===== src/rtl/mcu_subsys_pkg.sv =====
// Shared types and default memory map for the MCU subsystem bus router.
// The default map is ROM at index 0, SRAM at index 1 and peripherals at index 2.
package mcu_subsys_pkg;

  typedef enum logic [1:0] {
    IDLE   = 2'd0,
    ACCESS = 2'd1,
    RESP   = 2'd2
  } state_t;

  localparam logic [31:0] ERR_RDATA_DEF = 32'hDEAD_BEEF;

  localparam logic [31:0] ROM_BASE    = 32'h0000_0000;
  localparam logic [31:0] ROM_MASK    = 32'hFFFF_C000;
  localparam logic [31:0] SRAM_BASE   = 32'h1000_0000;
  localparam logic [31:0] SRAM_MASK   = 32'hFFFF_0000;
  localparam logic [31:0] PERIPH_BASE = 32'h4000_0000;
  localparam logic [31:0] PERIPH_MASK = 32'hF000_0000;

  localparam logic [95:0] DEF_TGT_BASE = {PERIPH_BASE, SRAM_BASE, ROM_BASE};
  localparam logic [95:0] DEF_TGT_MASK = {PERIPH_MASK, SRAM_MASK, ROM_MASK};

  function automatic int idx_width(input int n);
    return (n > 1) ? $clog2(n) : 1;
  endfunction

endpackage


===== src/rtl/mcu_subsys_addr_decode.sv =====
// Combinational priority address decoder: the lowest-index matching region wins.
module mcu_subsys_addr_decode
  import mcu_subsys_pkg::*;
#(
  parameter int                  N_TGT    = 3,
  parameter int                  IDX_W    = 2,
  parameter logic [N_TGT*32-1:0] TGT_BASE = DEF_TGT_BASE,
  parameter logic [N_TGT*32-1:0] TGT_MASK = DEF_TGT_MASK
) (
  input  logic [31:0]      addr,
  output logic             hit,
  output logic [IDX_W-1:0] idx
);

  // Scanning from the top down lets lower indices overwrite higher ones.
  always_comb begin
    hit = 1'b0;
    idx = '0;
    for (int i = N_TGT - 1; i >= 0; i--) begin
      if ((addr & TGT_MASK[i*32 +: 32]) == TGT_BASE[i*32 +: 32]) begin
        hit = 1'b1;
        idx = IDX_W'(i);
      end
    end
  end

endmodule


===== src/rtl/mcu_subsys_bus_router.sv =====
// Routes one CPU native-memory request at a time to a decoded target port,
// with timeout, error response and a sticky first-error address register.
module mcu_subsys_bus_router
  import mcu_subsys_pkg::*;
#(
  parameter int                  N_TGT       = 3,
  parameter logic [N_TGT*32-1:0] TGT_BASE    = DEF_TGT_BASE,
  parameter logic [N_TGT*32-1:0] TGT_MASK    = DEF_TGT_MASK,
  parameter int                  TIMEOUT_CYC = 255,
  parameter logic [31:0]         ERR_RDATA   = ERR_RDATA_DEF
) (
  input  logic                sys_clk,
  input  logic                rst_n,
  input  logic                cpu_mem_valid,
  input  logic [31:0]         cpu_mem_addr,
  input  logic [31:0]         cpu_mem_wdata,
  input  logic [3:0]          cpu_mem_wstrb,
  output logic                cpu_mem_ready,
  output logic [31:0]         cpu_mem_rdata,
  output logic [N_TGT-1:0]    tgt_mem_valid,
  output logic [31:0]         tgt_mem_addr,
  output logic [31:0]         tgt_mem_wdata,
  output logic [3:0]          tgt_mem_wstrb,
  input  logic [N_TGT-1:0]    tgt_mem_ready,
  input  logic [N_TGT*32-1:0] tgt_mem_rdata,
  output logic                bus_err,
  output logic [31:0]         bus_err_addr,
  input  logic                bus_err_clr
);

  localparam int IDX_W = idx_width(N_TGT);
  localparam int CNT_W = (TIMEOUT_CYC > 0) ? $clog2(TIMEOUT_CYC + 1) : 1;
  localparam logic [CNT_W-1:0] CNT_LAST = CNT_W'((TIMEOUT_CYC > 0) ? TIMEOUT_CYC - 1 : 0);

  state_t           state, state_nxt;
  logic [IDX_W-1:0] sel, sel_nxt;
  logic [CNT_W-1:0] cnt, cnt_nxt;
  logic [N_TGT-1:0] valid_nxt;
  logic [31:0]      addr_nxt, wdata_nxt, rdata_nxt, err_addr_nxt;
  logic [3:0]       wstrb_nxt;
  logic             ready_nxt, err_nxt, err_event;
  logic             dec_hit;
  logic [IDX_W-1:0] dec_idx;
  logic             sel_ready;
  logic [31:0]      sel_rdata;

  mcu_subsys_addr_decode #(
    .N_TGT    (N_TGT),
    .IDX_W    (IDX_W),
    .TGT_BASE (TGT_BASE),
    .TGT_MASK (TGT_MASK)
  ) u_decode (
    .addr (cpu_mem_addr),
    .hit  (dec_hit),
    .idx  (dec_idx)
  );

  // Only the selected target's handshake is visible; the rest are ignored.
  always_comb begin
    sel_ready = 1'b0;
    sel_rdata = '0;
    for (int i = 0; i < N_TGT; i++) begin
      if (sel == IDX_W'(i)) begin
        sel_ready = tgt_mem_ready[i];
        sel_rdata = tgt_mem_rdata[i*32 +: 32];
      end
    end
  end

  always_comb begin
    state_nxt    = state;
    sel_nxt      = sel;
    cnt_nxt      = cnt;
    valid_nxt    = tgt_mem_valid;
    addr_nxt     = tgt_mem_addr;
    wdata_nxt    = tgt_mem_wdata;
    wstrb_nxt    = tgt_mem_wstrb;
    ready_nxt    = 1'b0;
    rdata_nxt    = cpu_mem_rdata;
    err_event    = 1'b0;
    err_nxt      = bus_err & ~bus_err_clr;
    err_addr_nxt = bus_err_addr;

    case (state)
      IDLE: begin
        if (cpu_mem_valid) begin
          addr_nxt  = cpu_mem_addr;
          wdata_nxt = cpu_mem_wdata;
          wstrb_nxt = cpu_mem_wstrb;
          cnt_nxt   = '0;
          if (dec_hit) begin
            sel_nxt = dec_idx;
            for (int i = 0; i < N_TGT; i++) valid_nxt[i] = (dec_idx == IDX_W'(i));
            state_nxt = ACCESS;
          end else begin
            err_event = 1'b1;
            ready_nxt = 1'b1;
            rdata_nxt = ERR_RDATA;
            state_nxt = RESP;
          end
        end
      end
      ACCESS: begin
        if (sel_ready) begin
          valid_nxt = '0;
          ready_nxt = 1'b1;
          rdata_nxt = sel_rdata;
          state_nxt = RESP;
        end else if ((TIMEOUT_CYC != 0) && (cnt == CNT_LAST)) begin
          valid_nxt = '0;
          err_event = 1'b1;
          ready_nxt = 1'b1;
          rdata_nxt = ERR_RDATA;
          state_nxt = RESP;
        end else begin
          cnt_nxt = cnt + CNT_W'(1);
        end
      end
      RESP:    state_nxt = IDLE;
      default: state_nxt = IDLE;
    endcase

    // A new error overrides a coincident clear and then owns the address slot.
    if (err_event) begin
      err_nxt = 1'b1;
      if (!bus_err || bus_err_clr) err_addr_nxt = addr_nxt;
    end
  end

  always_ff @(posedge sys_clk or negedge rst_n) begin
    if (!rst_n) begin
      state         <= IDLE;
      sel           <= '0;
      cnt           <= '0;
      tgt_mem_valid <= '0;
      tgt_mem_addr  <= '0;
      tgt_mem_wdata <= '0;
      tgt_mem_wstrb <= '0;
      cpu_mem_ready <= 1'b0;
      cpu_mem_rdata <= '0;
      bus_err       <= 1'b0;
      bus_err_addr  <= '0;
    end else begin
      state         <= state_nxt;
      sel           <= sel_nxt;
      cnt           <= cnt_nxt;
      tgt_mem_valid <= valid_nxt;
      tgt_mem_addr  <= addr_nxt;
      tgt_mem_wdata <= wdata_nxt;
      tgt_mem_wstrb <= wstrb_nxt;
      cpu_mem_ready <= ready_nxt;
      cpu_mem_rdata <= rdata_nxt;
      bus_err       <= err_nxt;
      bus_err_addr  <= err_addr_nxt;
    end
  end

endmodule

===== config.mk =====
export PLATFORM = asap7
export DESIGN_NAME = mcu_subsys_bus_router
export DESIGN_NICKNAME = d
export VERILOG_FILES = /design/src/rtl/mcu_subsys_pkg.sv /design/src/rtl/mcu_subsys_addr_decode.sv /design/src/rtl/mcu_subsys_bus_router.sv
export SDC_FILE = /design/constraint.sdc
export NUM_CORES = 1
export LEC_CHECK = 0
export ABC_AREA = 1
export BUFFER_PORTS_ARGS = -buffer_cell BUFx2_ASAP7_75t_R
export CAP_MARGIN = 15
export CORE_MARGIN = 0.5
export CORE_UTILIZATION = 45
export CORNER = BC
export DETAILED_ROUTE_END_ITERATION = 10
export PLACE_DENSITY_LB_ADDON = 0.08
export SYNTH_ARGS = -nofsm -noshare
export SYNTH_HDL_FRONTEND = slang
export SYNTH_SLANG_ARGS = --single-unit

===== constraint.sdc =====
# times in ps, capacitances in fF
create_clock -name sys_clk -period 250 [get_ports sys_clk]
set_input_delay 12.5 -clock sys_clk [delete_from_list [all_inputs] [get_ports sys_clk]]
set_output_delay 12.5 -clock sys_clk [all_outputs]
set_load 0.5 [all_outputs]

Word level (Yosys, flattened, before mapping). Index checks and enable logic that the tools add are counted.

Reductions and logical operators: 14. Muxes and demuxes: 41. Equality and inequality tests: 14. $add $sub $neg: 1. Bitwise logic cells: 2.

Operators with widths (number): 32-bit two-way mux (9); 32-bit one-hot mux with 2 select lines (1); 32-bit zero test (1); 8-bit two-way mux (3); 16-bit by 13-bit == test with 1-bit output, second input constant (1); 8-bit one-hot mux with 2 select lines (1); 2-bit two-way mux (7); 1-bit two-way mux (12); 3-bit two-way mux (4); 4-bit AND reduction (3); 2-bit inequality test, second input constant (5); 8-bit by 1-bit adder with 8-bit output, second input constant (1); 8-bit == test, second input constant (1); 2-bit by 1-bit == test with 1-bit output, second input constant (3); 2-bit zero test (3); 3-bit one-hot mux with 2 select lines (1); 2-bit AND reduction (3); 2-bit == test, second input constant (2); 4-bit by 3-bit == test with 1-bit output, second input constant (1); 1-bit one-hot mux with 2 select lines (2); 2-bit one-hot mux with 2 select lines (1); 3-bit inequality test, second input constant (1); 3-bit AND reduction (1); 2-bit nonzero test (1); other kinds (4) (4).

Logic and storage cells: 83. Input port bits: 171. Bits in registers: 149.

Longest topological paths before layout. Gate-level depths: netlist of run 1.

Depth after elaboration: 8. Mapped depth: 11. Mapped depth without buffers: 10.

Modules after synthesis. A second synthesis of run 1 with hierarchy kept.

Cells, all modules: 831. Area total of the unflattened synthesis: 123.886 sq um.

Modules (own cells, without submodules): mcu_subsys_bus_router (seq. area each 56.483 sq um, area each 121.378 sq um, times used 1, cells an instance 806); mcu_subsys_addr_decode (seq. area each 0.000 sq um, area each 2.508 sq um, times used 1, cells an instance 25).

Worst setup path after synthesis of run 1. No wires, ideal clock.

Path kind: reg-to-reg. Start: register sel[0]. End: register cpu_mem_rdata[10]. Cell stages (with the launch flop): 12. Path slack: 44.0 ps. Data required time: 234.8 ps. Data arrival time: 190.9 ps. Period minus slack after synthesis: 206.0 ps. Cells stage by stage: DFFASRHQNx1 BUFx6f INVx4 NOR2x2 NAND2x2 NAND3x1 NOR2x1 AOI21x1 BUFx6f BUFx4f AOI21x1 AOI21x1.

Longest elaborated chain between the ends: 6. Elaborated cells on any way between the ends: 13.

Ends and longest elaborated chain: start, declared (line mcu_subsys_bus_router.sv:36) `logic [IDX_W-1:0] sel, sel_nxt;`; start signal, assigned (line mcu_subsys_bus_router.sv:145) `sel <= sel_nxt;`; 2-bit zero test (line mcu_subsys_bus_router.sv:63) `if (sel == IDX_W'(i)) begin`; 1-bit two-way mux / 32-bit two-way mux (equally long branches) (3 in series) (line mcu_subsys_bus_router.sv:63); 3-bit inequality test (no line) / 32-bit two-way mux (equally long branches); 4-bit AND reduction (no line) / 32-bit one-hot mux with 2 select lines (equally long branches); end signal, assigned (line mcu_subsys_bus_router.sv:152) `cpu_mem_rdata <= rdata_nxt;`; end, declared (line mcu_subsys_bus_router.sv:19) `output logic [31:0] cpu_mem_rdata,`.

Several ways; a longest one is shown, not always the timed one. A chain may end at the register's enable or synchronous reset.

Final worst setup path of run 1.
Start: register sel[1]. End: register cpu_mem_rdata[6].

Same word-level chain as after synthesis.

==> metrics.txt, run 1 <==
post-synthesis instance area 121 um2; cell with the largest stage delay on the worst path DFFASRHQNx1_ASAP7_75t_R; worst slew margin relative to its limit 59.3%; basic-gate share of the synthesized area counting and, or, nand and nor cells 21.1%; total M3 wirelength after detailed routing 1.51 mm; Top Ports 308; diode count 0; Async SR Flop Fraction 100%; residual overflow from global routing 0; gate count of the mapped netlist 830; slew at the pin closest to its max-slew limit 130 ps; first-pass GRT wire length 4.56 mm; cell at the root of the clock tree BUFx4_ASAP7_75t_R; cells along the critical path BUFx3 -> NAND3x1 -> NAND3x1 -> NOR2x1 -> AOI21x1 -> BUFx6f -> AOI21x1 -> AOI21x1 -> BUFx2; number of max-cap violations 0; reg-to-reg critical path startpoint sel[1]$_DFFE_PN0P_; Final TNS setup 0 ps; timing-limited maximum frequency 4.16 GHz; Port Buffer Count 307; Clk Latency, worst-skew pair 63 ps; cells taking the most area after synthesis DFFASRHQNx1_ASAP7_75t_R (47%), AOI21x1_ASAP7_75t_R (7.3%), NOR2x1_ASAP7_75t_R (7.0%); xor/xnor cell area share of the yosys netlist 0.398%; vias in the first global route 9865; placed instance count 1386; most frequent cell on the critical path AOI21x1_ASAP7_75t_R; mean cell area of the mapped netlist 0.146 um2; kind of end point of the critical path register; synthesized-area fraction occupied by ao, oa, aoi and oai cells 22.0%; buffer and inverter count on the worst path 3; Max H-tree Level 4; core region area 264 um2; top cell family by delay on the critical path buffers and inverters; post-cts gate resize count 0; Hold Vio Cnt, Final 0; DR WL/cell 1.64 um; width of the die 17.4 um; DRT M2 WL 1.07 mm; initial core utilization 45.7%; unrepaired setup endpoints after global routing no; number of pins with negative max-slew slack in the final report 0; Synthesis Warnings 1; maximum VDD drop 0.00605 V; flip-flop and latch count after synthesis 149; launching element of the worst setup path sel[1]$_DFFE_PN0P_; Routed Antenna Nets 0; detailed placer's ending HPWL 1.95 mm; drt first pass iters 3; category of the worst setup path launch point register; Area Overhead vs Synth 56.8%; final weighted congestion in routability-driven placement 0.539; critical path data required time 297 ps; Vert. Die Dim 17.4 um; crit path time final 241 ps; arrival time of the worst setup path 288 ps; TritonCTS clock tree done; clock transition at the registers of the reported paths 13 ps; Top Metal Used M5; routed via count 10.8k; pin count of the biggest net entering global routing 53; vias per std cell 5.87; GR Util All Layers 11.5%; register area share after synthesis 46.7%; largest driver fanout on the critical path 10; Post-CTS Repair Setup Buffers 0; critical path start-end classification reg -> reg; detailed-route wire length 3.02 mm; Pwr per Cell Area 15000 nW/um2; count of cell types in the netlist 31; fill cell count 1395; Static Leak 0.0971 uW; Final period util 96.3%; class of the worst hold path in -> reg; Setup violations, final 0; Inserted Clock Buffers 17; Yosys top cell area share 46.7%; die area 302 um2; start point of the worst hold path tgt_mem_rdata[45]; share of final-layout standard cells stronger than drive strength 1 48.7%; number of violations reported at the end of detailed-routing iteration 0 169; outcome finished clean; buffer depth of the longest clock path 2; post-synthesis share of cell area spent on full adders, half adders and majority gates 0%; Final #Nets 1877; Max Clock Skew 4.15 ps; Max stage delay on crit path 55 ps; main combinational cell family by area after synthesis compound AO/OA/AOI/OAI gates; leading area contributor after synthesis DFFASRHQNx1_ASAP7_75t_R; M4 wire length 313 um; number of standard cells in the final layout excluding fillers 1839; sinks on the clock net 149; most frequent cells in the layout BUFx2_ASAP7_75t_R (727), INVx1_ASAP7_75t_R (156), DFFASRHQNx1_ASAP7_75t_R (149), TIEHIx1_ASAP7_75t_R (149), NOR2x1_ASAP7_75t_R (96); drt drc 0; most frequent standard cell in the layout excluding fill and tap cells BUFx2_ASAP7_75t_R; Main synth FF type DFFASRHQNx1_ASAP7_75t_R; Row Count 60
[where the power goes]
group / leakage (uW) / internal, uW / switching (uW) / total, uW
Clock: 0.00485 / 470 / 430 / 901
Sequential: 0.0171 / 898 / 79.8 / 978
Combinational: 0.0752 / 491 / 471 / 963
[state kept, by name (all words and copies together) (netlist names), 2 cells and up]
signal,flops
bus_err_addr,32
cnt,8
cpu_mem_rdata,32
sel,2
state,2
tgt_mem_addr,32
tgt_mem_valid,3
tgt_mem_wdata,32
tgt_mem_wstrb,4
[Yosys cell counts (3+ instances only)]
master / number
AO221x1_ASAP7_75t_R: 3
NAND3x2_ASAP7_75t_R: 20
NAND3x1_ASAP7_75t_R: 16
NOR2x1_ASAP7_75t_R: 96
AOI21x1_ASAP7_75t_R: 76
AO22x1_ASAP7_75t_R: 30
NAND2x2_ASAP7_75t_R: 6
NOR2x2_ASAP7_75t_R: 4
AND2x2_ASAP7_75t_R: 7
AO21x1_ASAP7_75t_R: 82
BUFx6f_ASAP7_75t_R: 5
OAI21x1_ASAP7_75t_R: 48
AND3x1_ASAP7_75t_R: 9
DFFASRHQNx1_ASAP7_75t_R: 149
INVx1_ASAP7_75t_R: 156
BUFx3_ASAP7_75t_R: 5
NAND2x1_ASAP7_75t_R: 63
INVx2_ASAP7_75t_R: 6
BUFx2_ASAP7_75t_R: 30
XOR2x2_ASAP7_75t_R: 3
[routing by layer]
layer  GRT usage (%)  vias up
M1                 -     4206
M2              26.9     5725
M3              22.4      693
M4              3.69      174
M5              3.67        0
M6                 0        0
M7                 0        -
[logic make-up (layout without fill, tap and decap cells)]
| family | after synthesis | count (layout) |
|---|---|---|
| other cells | 1 | 149 |
| flops | 149 | 149 |
| buf+inv | 211 | 952 |
| xor+xnor | 3 | 3 |
| compound gates | 242 | 242 |
| simple gates | 224 | 224 |
[through the flow]
step / total power, uW / cell area [um2] / worst slack [ps] / hold WS [ps] / utilization [%]
after floorplan: 1490 / 127 / 44.0 / -4.40 / -
after global placement: 1760 / 152 / 30.2 / 26.7 / 57.5
after detailed placement: 1760 / 152 / 27.0 / 26.9 / 57.5
after CTS: 2800 / 180 / 10.5 / -30.2 / 68.0
after global routing: 2940 / 189 / 1.19 / -0.179 / 71.7
final: 2840 / 189 / 9.34 / 1.77 / 71.7
[worst paths after layout]
kind | slack (ps) | end | cells past startpoint
setup / recovery | 9 | cpu_mem_rdata[6]$_DFFE_PN0P_ | 9
hold / removal | 2 | cpu_mem_rdata[13]$_DFFE_PN0P_ | 6
setup reg to reg | 9 | cpu_mem_rdata[6]$_DFFE_PN0P_ | 9
hold reg to reg | 39 | cpu_mem_rdata[17]$_DFFE_PN0P_ | 1
max in group asynchronous | 192 | cnt[6]$_DFFE_PN0P_ | 5
min in group asynchronous | 3 | tgt_mem_wdata[15]$_DFFE_PN0P_ | 5
[worst reg2reg max path, stage by stage, from the launching register on]
cell                     delay (ps)
DFFASRHQNx1_ASAP7_75t_R          55
BUFx3_ASAP7_75t_R                25
NAND3x1_ASAP7_75t_R              15
NAND3x1_ASAP7_75t_R              23
NOR2x1_ASAP7_75t_R               16
AOI21x1_ASAP7_75t_R              29
BUFx6f_ASAP7_75t_R               25
AOI21x1_ASAP7_75t_R              13
AOI21x1_ASAP7_75t_R              10
BUFx2_ASAP7_75t_R                15
[cell type report]
class,instances,area (um2),area share (%)
sequential,149,56.5,29.8
clock inverter,13,2.96,1.56
clock buffer,19,3.78,1.99
timing repair buffer,756,56.2,29.7
multi-input combinational,469,52.6,27.8
tie,149,6.52,3.44
tap,120,3.50,1.85
inverter,164,7.33,3.87
[what timing repair did]
item                                   CTS  global route
endpoints found under the hold margin  172            82
setup endpoints to repair                0             0
hold buffers                           286           135
Power figures use the tool's default switching activity.
==> run 2: changes to the inputs <==
- PLACE_DENSITY_LB_ADDON: 0.08 -> 0.15
==> run 2 against run 1 <==
  * Largest cell class unchanged
  * Maximum frequency decreased by 0.47%
  * Global-route usage up 0.13 points
  * Setup slack worse by 1.1 ps
==> metrics.txt, run 2 (synthesis gave the netlist of run 1 again) <==
Setup violations, final 0 (unchanged); Pwr per Cell Area 14900 nW/um2 (was 15000 nW/um2); crit path time final 242 ps (was 241 ps); total M3 wirelength after detailed routing 1.54 mm (was 1.51 mm); routed via count 10.9k (was 10.8k); diode count 0 (unchanged); buffer depth of the longest clock path 2 (unchanged); share of final-layout standard cells stronger than drive strength 1 48.8% (was 48.7%); Max H-tree Level 4 (unchanged); final setup slack of the worst path 8.21 ps (was 9.34 ps); outcome finished clean (unchanged); vias per std cell 5.89 (was 5.87); unrepaired setup endpoints after global routing no (unchanged); drt drc 0 (unchanged); worst slew margin relative to its limit 40.0% (was 59.3%); number of pins with negative max-slew slack in the final report 0 (unchanged); switching part of the total power 34.8% (was 34.6%); vias in the first global route 9948 (was 9865); Design Area, Final 189 um2 (about the same); worst-case setup slack after placement 25.3 ps (was 27.0 ps); M4 wire length 323 um (was 313 um); initial core utilization 45.7% (unchanged); internal power 1840 uW (was 1860 uW); portion of total power attributed to combinational logic 34.2% (was 33.9%); Top Ports 308 (unchanged); Top Metal Used M5 (unchanged); DRT M2 WL 1.04 mm (was 1.07 mm); residual overflow from global routing 0 (unchanged); pin count of the biggest net entering global routing 48 (was 53); largest driver fanout on the critical path 17 (was 10); placed instance count 1386 (unchanged); slew at the pin closest to its max-slew limit 192 ps (was 130 ps); Final #Nets 1880 (was 1877); drt first pass iters 3 (unchanged); cell at the root of the clock tree BUFx4_ASAP7_75t_R (unchanged); post-cts gate resize count 0 (unchanged); switching power total 981 uW (was 982 uW); Final TNS setup 0 ps (unchanged); detailed-route wire length 3.04 mm (was 3.02 mm); fill cell count 1322 (was 1395); Hold Vio Cnt, Final 0 (unchanged); Final period util 96.7% (was 96.3%); Static Leak 0.0969 uW (was 0.0971 uW); Clock Power Share 31.1% (was 31.7%); DR WL/cell 1.65 um (was 1.64 um); die area 302 um2 (unchanged); class of the worst hold path in -> reg (unchanged); critical path data required time 296 ps (was 297 ps); number of violations reported at the end of detailed-routing iteration 0 159 (was 169); maximum VDD drop 0.00614 V (was 0.00605 V); Clk Latency, worst-skew pair 65 ps (was 63 ps); Area Overhead vs Synth 56.5% (was 56.8%); most frequent standard cell in the layout excluding fill and tap cells BUFx2_ASAP7_75t_R (unchanged); first-pass GRT wire length 4.62 mm (was 4.56 mm); timing-limited maximum frequency 4.14 GHz (was 4.16 GHz); sinks on the clock net 149 (unchanged); Max Clock Skew 5.18 ps (was 4.15 ps); width of the die 17.4 um (unchanged); GR Util All Layers 11.6% (was 11.5%); TritonCTS clock tree done (unchanged); detailed placer's ending HPWL 1.97 mm (was 1.95 mm); category of the worst setup path launch point register (unchanged); final weighted congestion in routability-driven placement 0.558 (was 0.539); Inserted Clock Buffers 17 (unchanged); clock transition at the registers of the reported paths 12 ps (was 13 ps); arrival time of the worst setup path 288 ps (about the same); power share of the sequential group 34.7% (was 34.4%); Core Util, Final 71.6% (was 71.7%); most frequent cells in the layout BUFx2_ASAP7_75t_R (729), INVx1_ASAP7_75t_R (156), DFFASRHQNx1_ASAP7_75t_R (149), TIEHIx1_ASAP7_75t_R (149), NOR2x1_ASAP7_75t_R (96) (was BUFx2_ASAP7_75t_R (727), INVx1_ASAP7_75t_R (156), DFFASRHQNx1_ASAP7_75t_R (149), TIEHIx1_ASAP7_75t_R (149), NOR2x1_ASAP7_75t_R (96)); Routed Antenna Nets 0 (unchanged); core region area 264 um2 (unchanged); Row Count 60 (unchanged); Port Buffer Count 307 (unchanged); Area after DPL 152 um2 (about the same); kind of end point of the critical path register (unchanged); Vert. Die Dim 17.4 um (unchanged); critical path start-end classification reg -> reg (unchanged); number of standard cells in the final layout excluding fillers 1842 (was 1839); number of max-cap violations 0 (unchanged)
## run 2: cell type report
cell class / instances / area, um2 / area share, %
sequential: 149 / 56.5 / 29.9
tie: 149 / 6.52 / 3.45
inverter: 164 / 7.33 / 3.88
clock buffer: 18 / 3.60 / 1.90
timing repair buffer: 759 / 56.3 / 29.8
tap: 120 / 3.50 / 1.85
multi-input combinational: 469 / 52.6 / 27.8
clock inverter: 14 / 2.76 / 1.46
## run 2: worst paths after layout
| path | start | end | slack (ps) | cells past startpoint |
|---|---|---|---|---|
| min in group asynchronous | rst_n | cpu_mem_ready$_DFF_PN0_ | 2 | 5 |
| hold / removal | tgt_mem_ready[2] | state[0]$_DFFE_PN0P_ | 0.7 | 6 |
| setup reg to reg | sel[1]$_DFFE_PN0P_ | cpu_mem_rdata[11]$_DFFE_PN0P_ | 8 | 9 |
| hold reg to reg | cpu_mem_rdata[8]$_DFFE_PN0P_ | cpu_mem_rdata[8]$_DFFE_PN0P_ | 38 | 1 |
| max in group asynchronous | rst_n | cpu_mem_rdata[18]$_DFFE_PN0P_ | 170 | 5 |
| setup / recovery | sel[1]$_DFFE_PN0P_ | cpu_mem_rdata[11]$_DFFE_PN0P_ | 8 | 9 |
## run 2: per-layer routing
layer | track usage [%] | vias to the layer above
M1 | - | 4212
M2 | 26.5 | 5737
M3 | 23.3 | 725
M4 | 3.88 | 184
M5 | 3.37 | 0
M6 | 0 | 0
M7 | 0 | -
## run 2: repair_timing
action	in CTS	in global routing
endpoints found under the setup margin	0	4
endpoints found under the hold margin	182	84
hold buffers	286	137
setup buffers	0	1
## run 2: power groups by stage
| stage | registers, uW | logic, uW | clock network, uW |
|---|---|---|---|
| 6_report | 979 | 965 | 878 |
| 5_1_grt | 985 | 1010 | 920 |
| 4_1_cts | 978 | 911 | 891 |
| 3_5_place_dp | 993 | 769 | 0 |
| 3_3_place_gp | 992 | 765 | 0 |
| 2_1_floorplan | 985 | 503 | 0 |
## run 2: worst max-delay path: stages, from the launching register on
cell and delay [ps]:
DFFASRHQNx1_ASAP7_75t_R 55, BUFx3_ASAP7_75t_R 24, NAND3x1_ASAP7_75t_R 14, NAND3x1_ASAP7_75t_R 23, NOR2x1_ASAP7_75t_R 16, AOI21x1_ASAP7_75t_R 23
BUFx6f_ASAP7_75t_R 26, AOI21x1_ASAP7_75t_R 13, AOI21x1_ASAP7_75t_R 10, BUFx2_ASAP7_75t_R 14
## run 2: per-stage QoR
stage	hold slack (ps)	total power (uW)
2_1_floorplan	-4.40	1490
3_3_place_gp	27.3	1760
3_5_place_dp	27.4	1760
4_1_cts	-29.6	2780
5_1_grt	0.174	2920
6_report	0.714	2820
==> run 3: changes to the inputs <==
- CORE_MARGIN: 0.5 -> 2
- CTS_CLUSTER_SIZE: not set -> 14
==> run 3 against run 2 <==
  * The run now ends with hold timing unresolved
  * Utilization rose by 0.31 points
  * Combinational power rose by 2%
  * First-iteration DRC count rose by 47%
  * Die area rose by 37%
  * Global-route usage fell by 2.1 points
  * Sequential power barely moved
  * Sequential cell count did not move
  * Critical path type unchanged
  * Largest cell class is now buffers
==> metrics.txt, run 3 (synthesis gave the netlist of run 1 again) <==
outcome complete, but fails checks (was finished clean); failing checks hold timing; buffer depth of the longest clock path 2 (unchanged); reg-to-reg critical path startpoint sel[1]$_DFFE_PN0P_ (unchanged); number of pins with negative max-slew slack in the final report 0 (unchanged); critical path start-end classification reg -> reg (unchanged); worst reg2reg path endpoint cpu_mem_rdata[9]$_DFFE_PN0P_ (was cpu_mem_rdata[11]$_DFFE_PN0P_); final setup slack of the worst path 8.05 ps (was 8.21 ps); unrepaired setup endpoints after global routing no (unchanged); launching element of the worst setup path sel[1]$_DFFE_PN0P_ (unchanged); largest driver fanout on the critical path 17 (unchanged); most frequent standard cell in the layout excluding fill and tap cells BUFx2_ASAP7_75t_R (unchanged); cell with the largest stage delay on the worst path DFFASRHQNx1_ASAP7_75t_R (unchanged); worst-case setup slack after placement 16.8 ps (was 25.3 ps); slew at the pin closest to its max-slew limit 153 ps (was 192 ps); timing-limited maximum frequency 4.13 GHz (was 4.14 GHz); DR WL/cell 1.97 um (was 1.65 um); drt drc 0 (unchanged); Hold Vio Cnt, Final 1 (was 0); vias per std cell 6.00 (was 5.89); Row Count 60 (unchanged); sinks on the clock net 149 (unchanged); cell at the root of the clock tree BUFx4_ASAP7_75t_R (unchanged); placed instance count 1384 (was 1386); worst slack on hold paths -0.810 ps (was 0.714 ps); first-pass GRT wire length 5.09 mm (was 4.62 mm); buffer and inverter count on the worst path 3 (unchanged); maximum VDD drop 0.00640 V (was 0.00614 V); crit path time final 242 ps (about the same); worst slew margin relative to its limit 52.2% (was 40.0%); diode count 0 (unchanged); GR Util All Layers 9.49% (was 11.6%); critical path data required time 297 ps (was 296 ps); share of final-layout standard cells stronger than drive strength 1 48.8% (about the same); drt first pass iters 4 (was 3); start point of the worst hold path tgt_mem_ready[2] (unchanged); residual overflow from global routing 0 (unchanged); Area after DPL 152 um2 (about the same); initial core utilization 45.7% (unchanged); core region area 264 um2 (unchanged); number of standard cells in the final layout excluding fillers 1841 (was 1842); kind of end point of the critical path register (unchanged); clock transition at the registers of the reported paths 13 ps (was 12 ps); Reg2Reg Setup Slack 8 ps (about the same); TritonCTS clock tree done (unchanged); pin count of the biggest net entering global routing 119 (was 48); post-cts gate resize count 0 (unchanged); Vert. Die Dim 20.4 um (was 17.4 um); length in cells of the worst reg-to-reg path 9 (unchanged); Static Leak 0.0976 uW (was 0.0969 uW); Max Clock Skew 4.91 ps (was 5.18 ps); final weighted congestion in routability-driven placement 0.545 (was 0.558); routed via count 11.1k (was 10.9k); Final #Nets 1879 (was 1880); vias in the first global route 9727 (was 9948); cells along the critical path BUFx6f -> NAND3x1 -> NAND3x1 -> NOR2x1 -> AOI21x1 -> BUFx6f -> AOI21x1 -> AOI21x1 -> BUFx2 (was BUFx3 -> NAND3x1 -> NAND3x1 -> NOR2x1 -> AOI21x1 -> BUFx6f -> AOI21x1 -> AOI21x1 -> BUFx2); Max stage delay on crit path 60 ps (was 55 ps); Final TNS setup 0 ps (unchanged); most frequent cells in the layout BUFx2_ASAP7_75t_R (730), INVx1_ASAP7_75t_R (156), DFFASRHQNx1_ASAP7_75t_R (149), TIEHIx1_ASAP7_75t_R (149), NOR2x1_ASAP7_75t_R (96) (was BUFx2_ASAP7_75t_R (729), INVx1_ASAP7_75t_R (156), DFFASRHQNx1_ASAP7_75t_R (149), TIEHIx1_ASAP7_75t_R (149), NOR2x1_ASAP7_75t_R (96)); detailed placer's ending HPWL 2.40 mm (was 1.97 mm); die area 416 um2 (was 302 um2); number of violations reported at the end of detailed-routing iteration 0 234 (was 159); Inserted Clock Buffers 17 (unchanged); top cell family by delay on the critical path buffers and inverters (unchanged); Setup violations, final 0 (unchanged); Final period util 96.8% (was 96.7%); fill cell count 1333 (was 1322); most frequent cell on the critical path AOI21x1_ASAP7_75t_R (unchanged); Max H-tree Level 4 (unchanged); Area Overhead vs Synth 57.2% (was 56.5%); Top Ports 308 (unchanged); critical path endpoint cpu_mem_rdata[9]$_DFFE_PN0P_ (was cpu_mem_rdata[11]$_DFFE_PN0P_); Pwr per Cell Area 15100 nW/um2 (was 14900 nW/um2); width of the die 20.4 um (was 17.4 um); Port Buffer Count 307 (unchanged); detailed-route wire length 3.62 mm (was 3.04 mm); category of the worst setup path launch point register (unchanged); number of max-cap violations 0 (unchanged); Routed Antenna Nets 0 (unchanged); class of the worst hold path in -> reg (unchanged); arrival time of the worst setup path 289 ps (was 288 ps); Clk Latency, worst-skew pair 64 ps (was 65 ps); Design Area, Final 190 um2 (was 189 um2); count of cell instances traversed by the critical path 9 (unchanged)
## run 3: changes by cell type in the layout (fill, tap and decap cells not counted)
cell,change
BUFx3_ASAP7_75t_R,-6
BUFx6f_ASAP7_75t_R,+3
CKINVDCx6p67_ASAP7_75t_R,+2
INVx3_ASAP7_75t_R,-2
BUFx2_ASAP7_75t_R,+1
BUFx24_ASAP7_75t_R,+1
BUFx8_ASAP7_75t_R,+1
CKINVDCx8_ASAP7_75t_R,-1
## run 3: cell type report
type                    instances  area (um2)  share of cell area (%)
multi-input cells             469        52.6                    27.7
clock inverters                13        2.99                    1.57
repair buffers                758        56.7                    29.9
tie cells                     149        6.52                    3.43
flip-flops and latches        149        56.5                    29.7
clock buffers                  19        3.78                    1.99
well taps                     120        3.50                    1.84
inverters                     164        7.33                    3.86
## run 3: repair_timing
| item | 4_1_cts | 5_1_grt |
|---|---|---|
| hold buffers | 286 | 138 |
| setup buffers | 0 | 1 |
| hold endpoints to repair | 178 | 85 |
| setup endpoints to repair | 0 | 15 |
## run 3: worst register-to-register path, stage by stage, from the launching register on
cell and delay, ps:
DFFASRHQNx1_ASAP7_75t_R 60, BUFx6f_ASAP7_75t_R 21, NAND3x1_ASAP7_75t_R 12, NAND3x1_ASAP7_75t_R 24, NOR2x1_ASAP7_75t_R 16, AOI21x1_ASAP7_75t_R 25
BUFx6f_ASAP7_75t_R 27, AOI21x1_ASAP7_75t_R 18, AOI21x1_ASAP7_75t_R 11, BUFx2_ASAP7_75t_R 14
## run 3: per-layer routing
layer | share of wire [%] | global-route usage (%) | up-vias | routed length [um]
M7 | 0 | 0 | - | 0
M6 | 0 | 0 | 0 | 0
M5 | 6.2 | 3.11 | 0 | 224
M4 | 12 | 4.18 | 183 | 451
M3 | 48 | 19.0 | 733 | 1740
M2 | 33 | 20.4 | 5926 | 1200
M1 | - | - | 4211 | -
## run 3: worst min path at each step
stage / to / slack, ps / cells past startpoint
5_1_grt: tgt_mem_addr[9]$_DFF_PN0_ / 0.06 / 5
4_1_cts: tgt_mem_addr[17]$_DFF_PN0_ / -30 / 2
6_report: state[0]$_DFFE_PN0P_ / -0.8 / 6
2_1_floorplan: bus_err$_DFF_PN0_ / -4 / 0
3_3_place_gp: tgt_mem_wdata[30]$_DFFE_PN0P_ / 27 / 2
3_5_place_dp: tgt_mem_wdata[30]$_DFFE_PN0P_ / 28 / 2
## run 3: per-stage QoR
stage | power (uW) | utilization, %
after global routing | 2960 | 71.9
after floorplan | 1490 | -
after CTS | 2820 | 68.1
after detailed placement | 1780 | 57.6
after global placement | 1770 | 57.6
final | 2860 | 71.9
## run 3: power breakdown
part / switching, uW / total (uW) / internal [uW]
clock: 433 / 903 / 470
sequential: 79.9 / 978 / 898
combinational: 486 / 982 / 495
total: 999 / 2860 / 1860
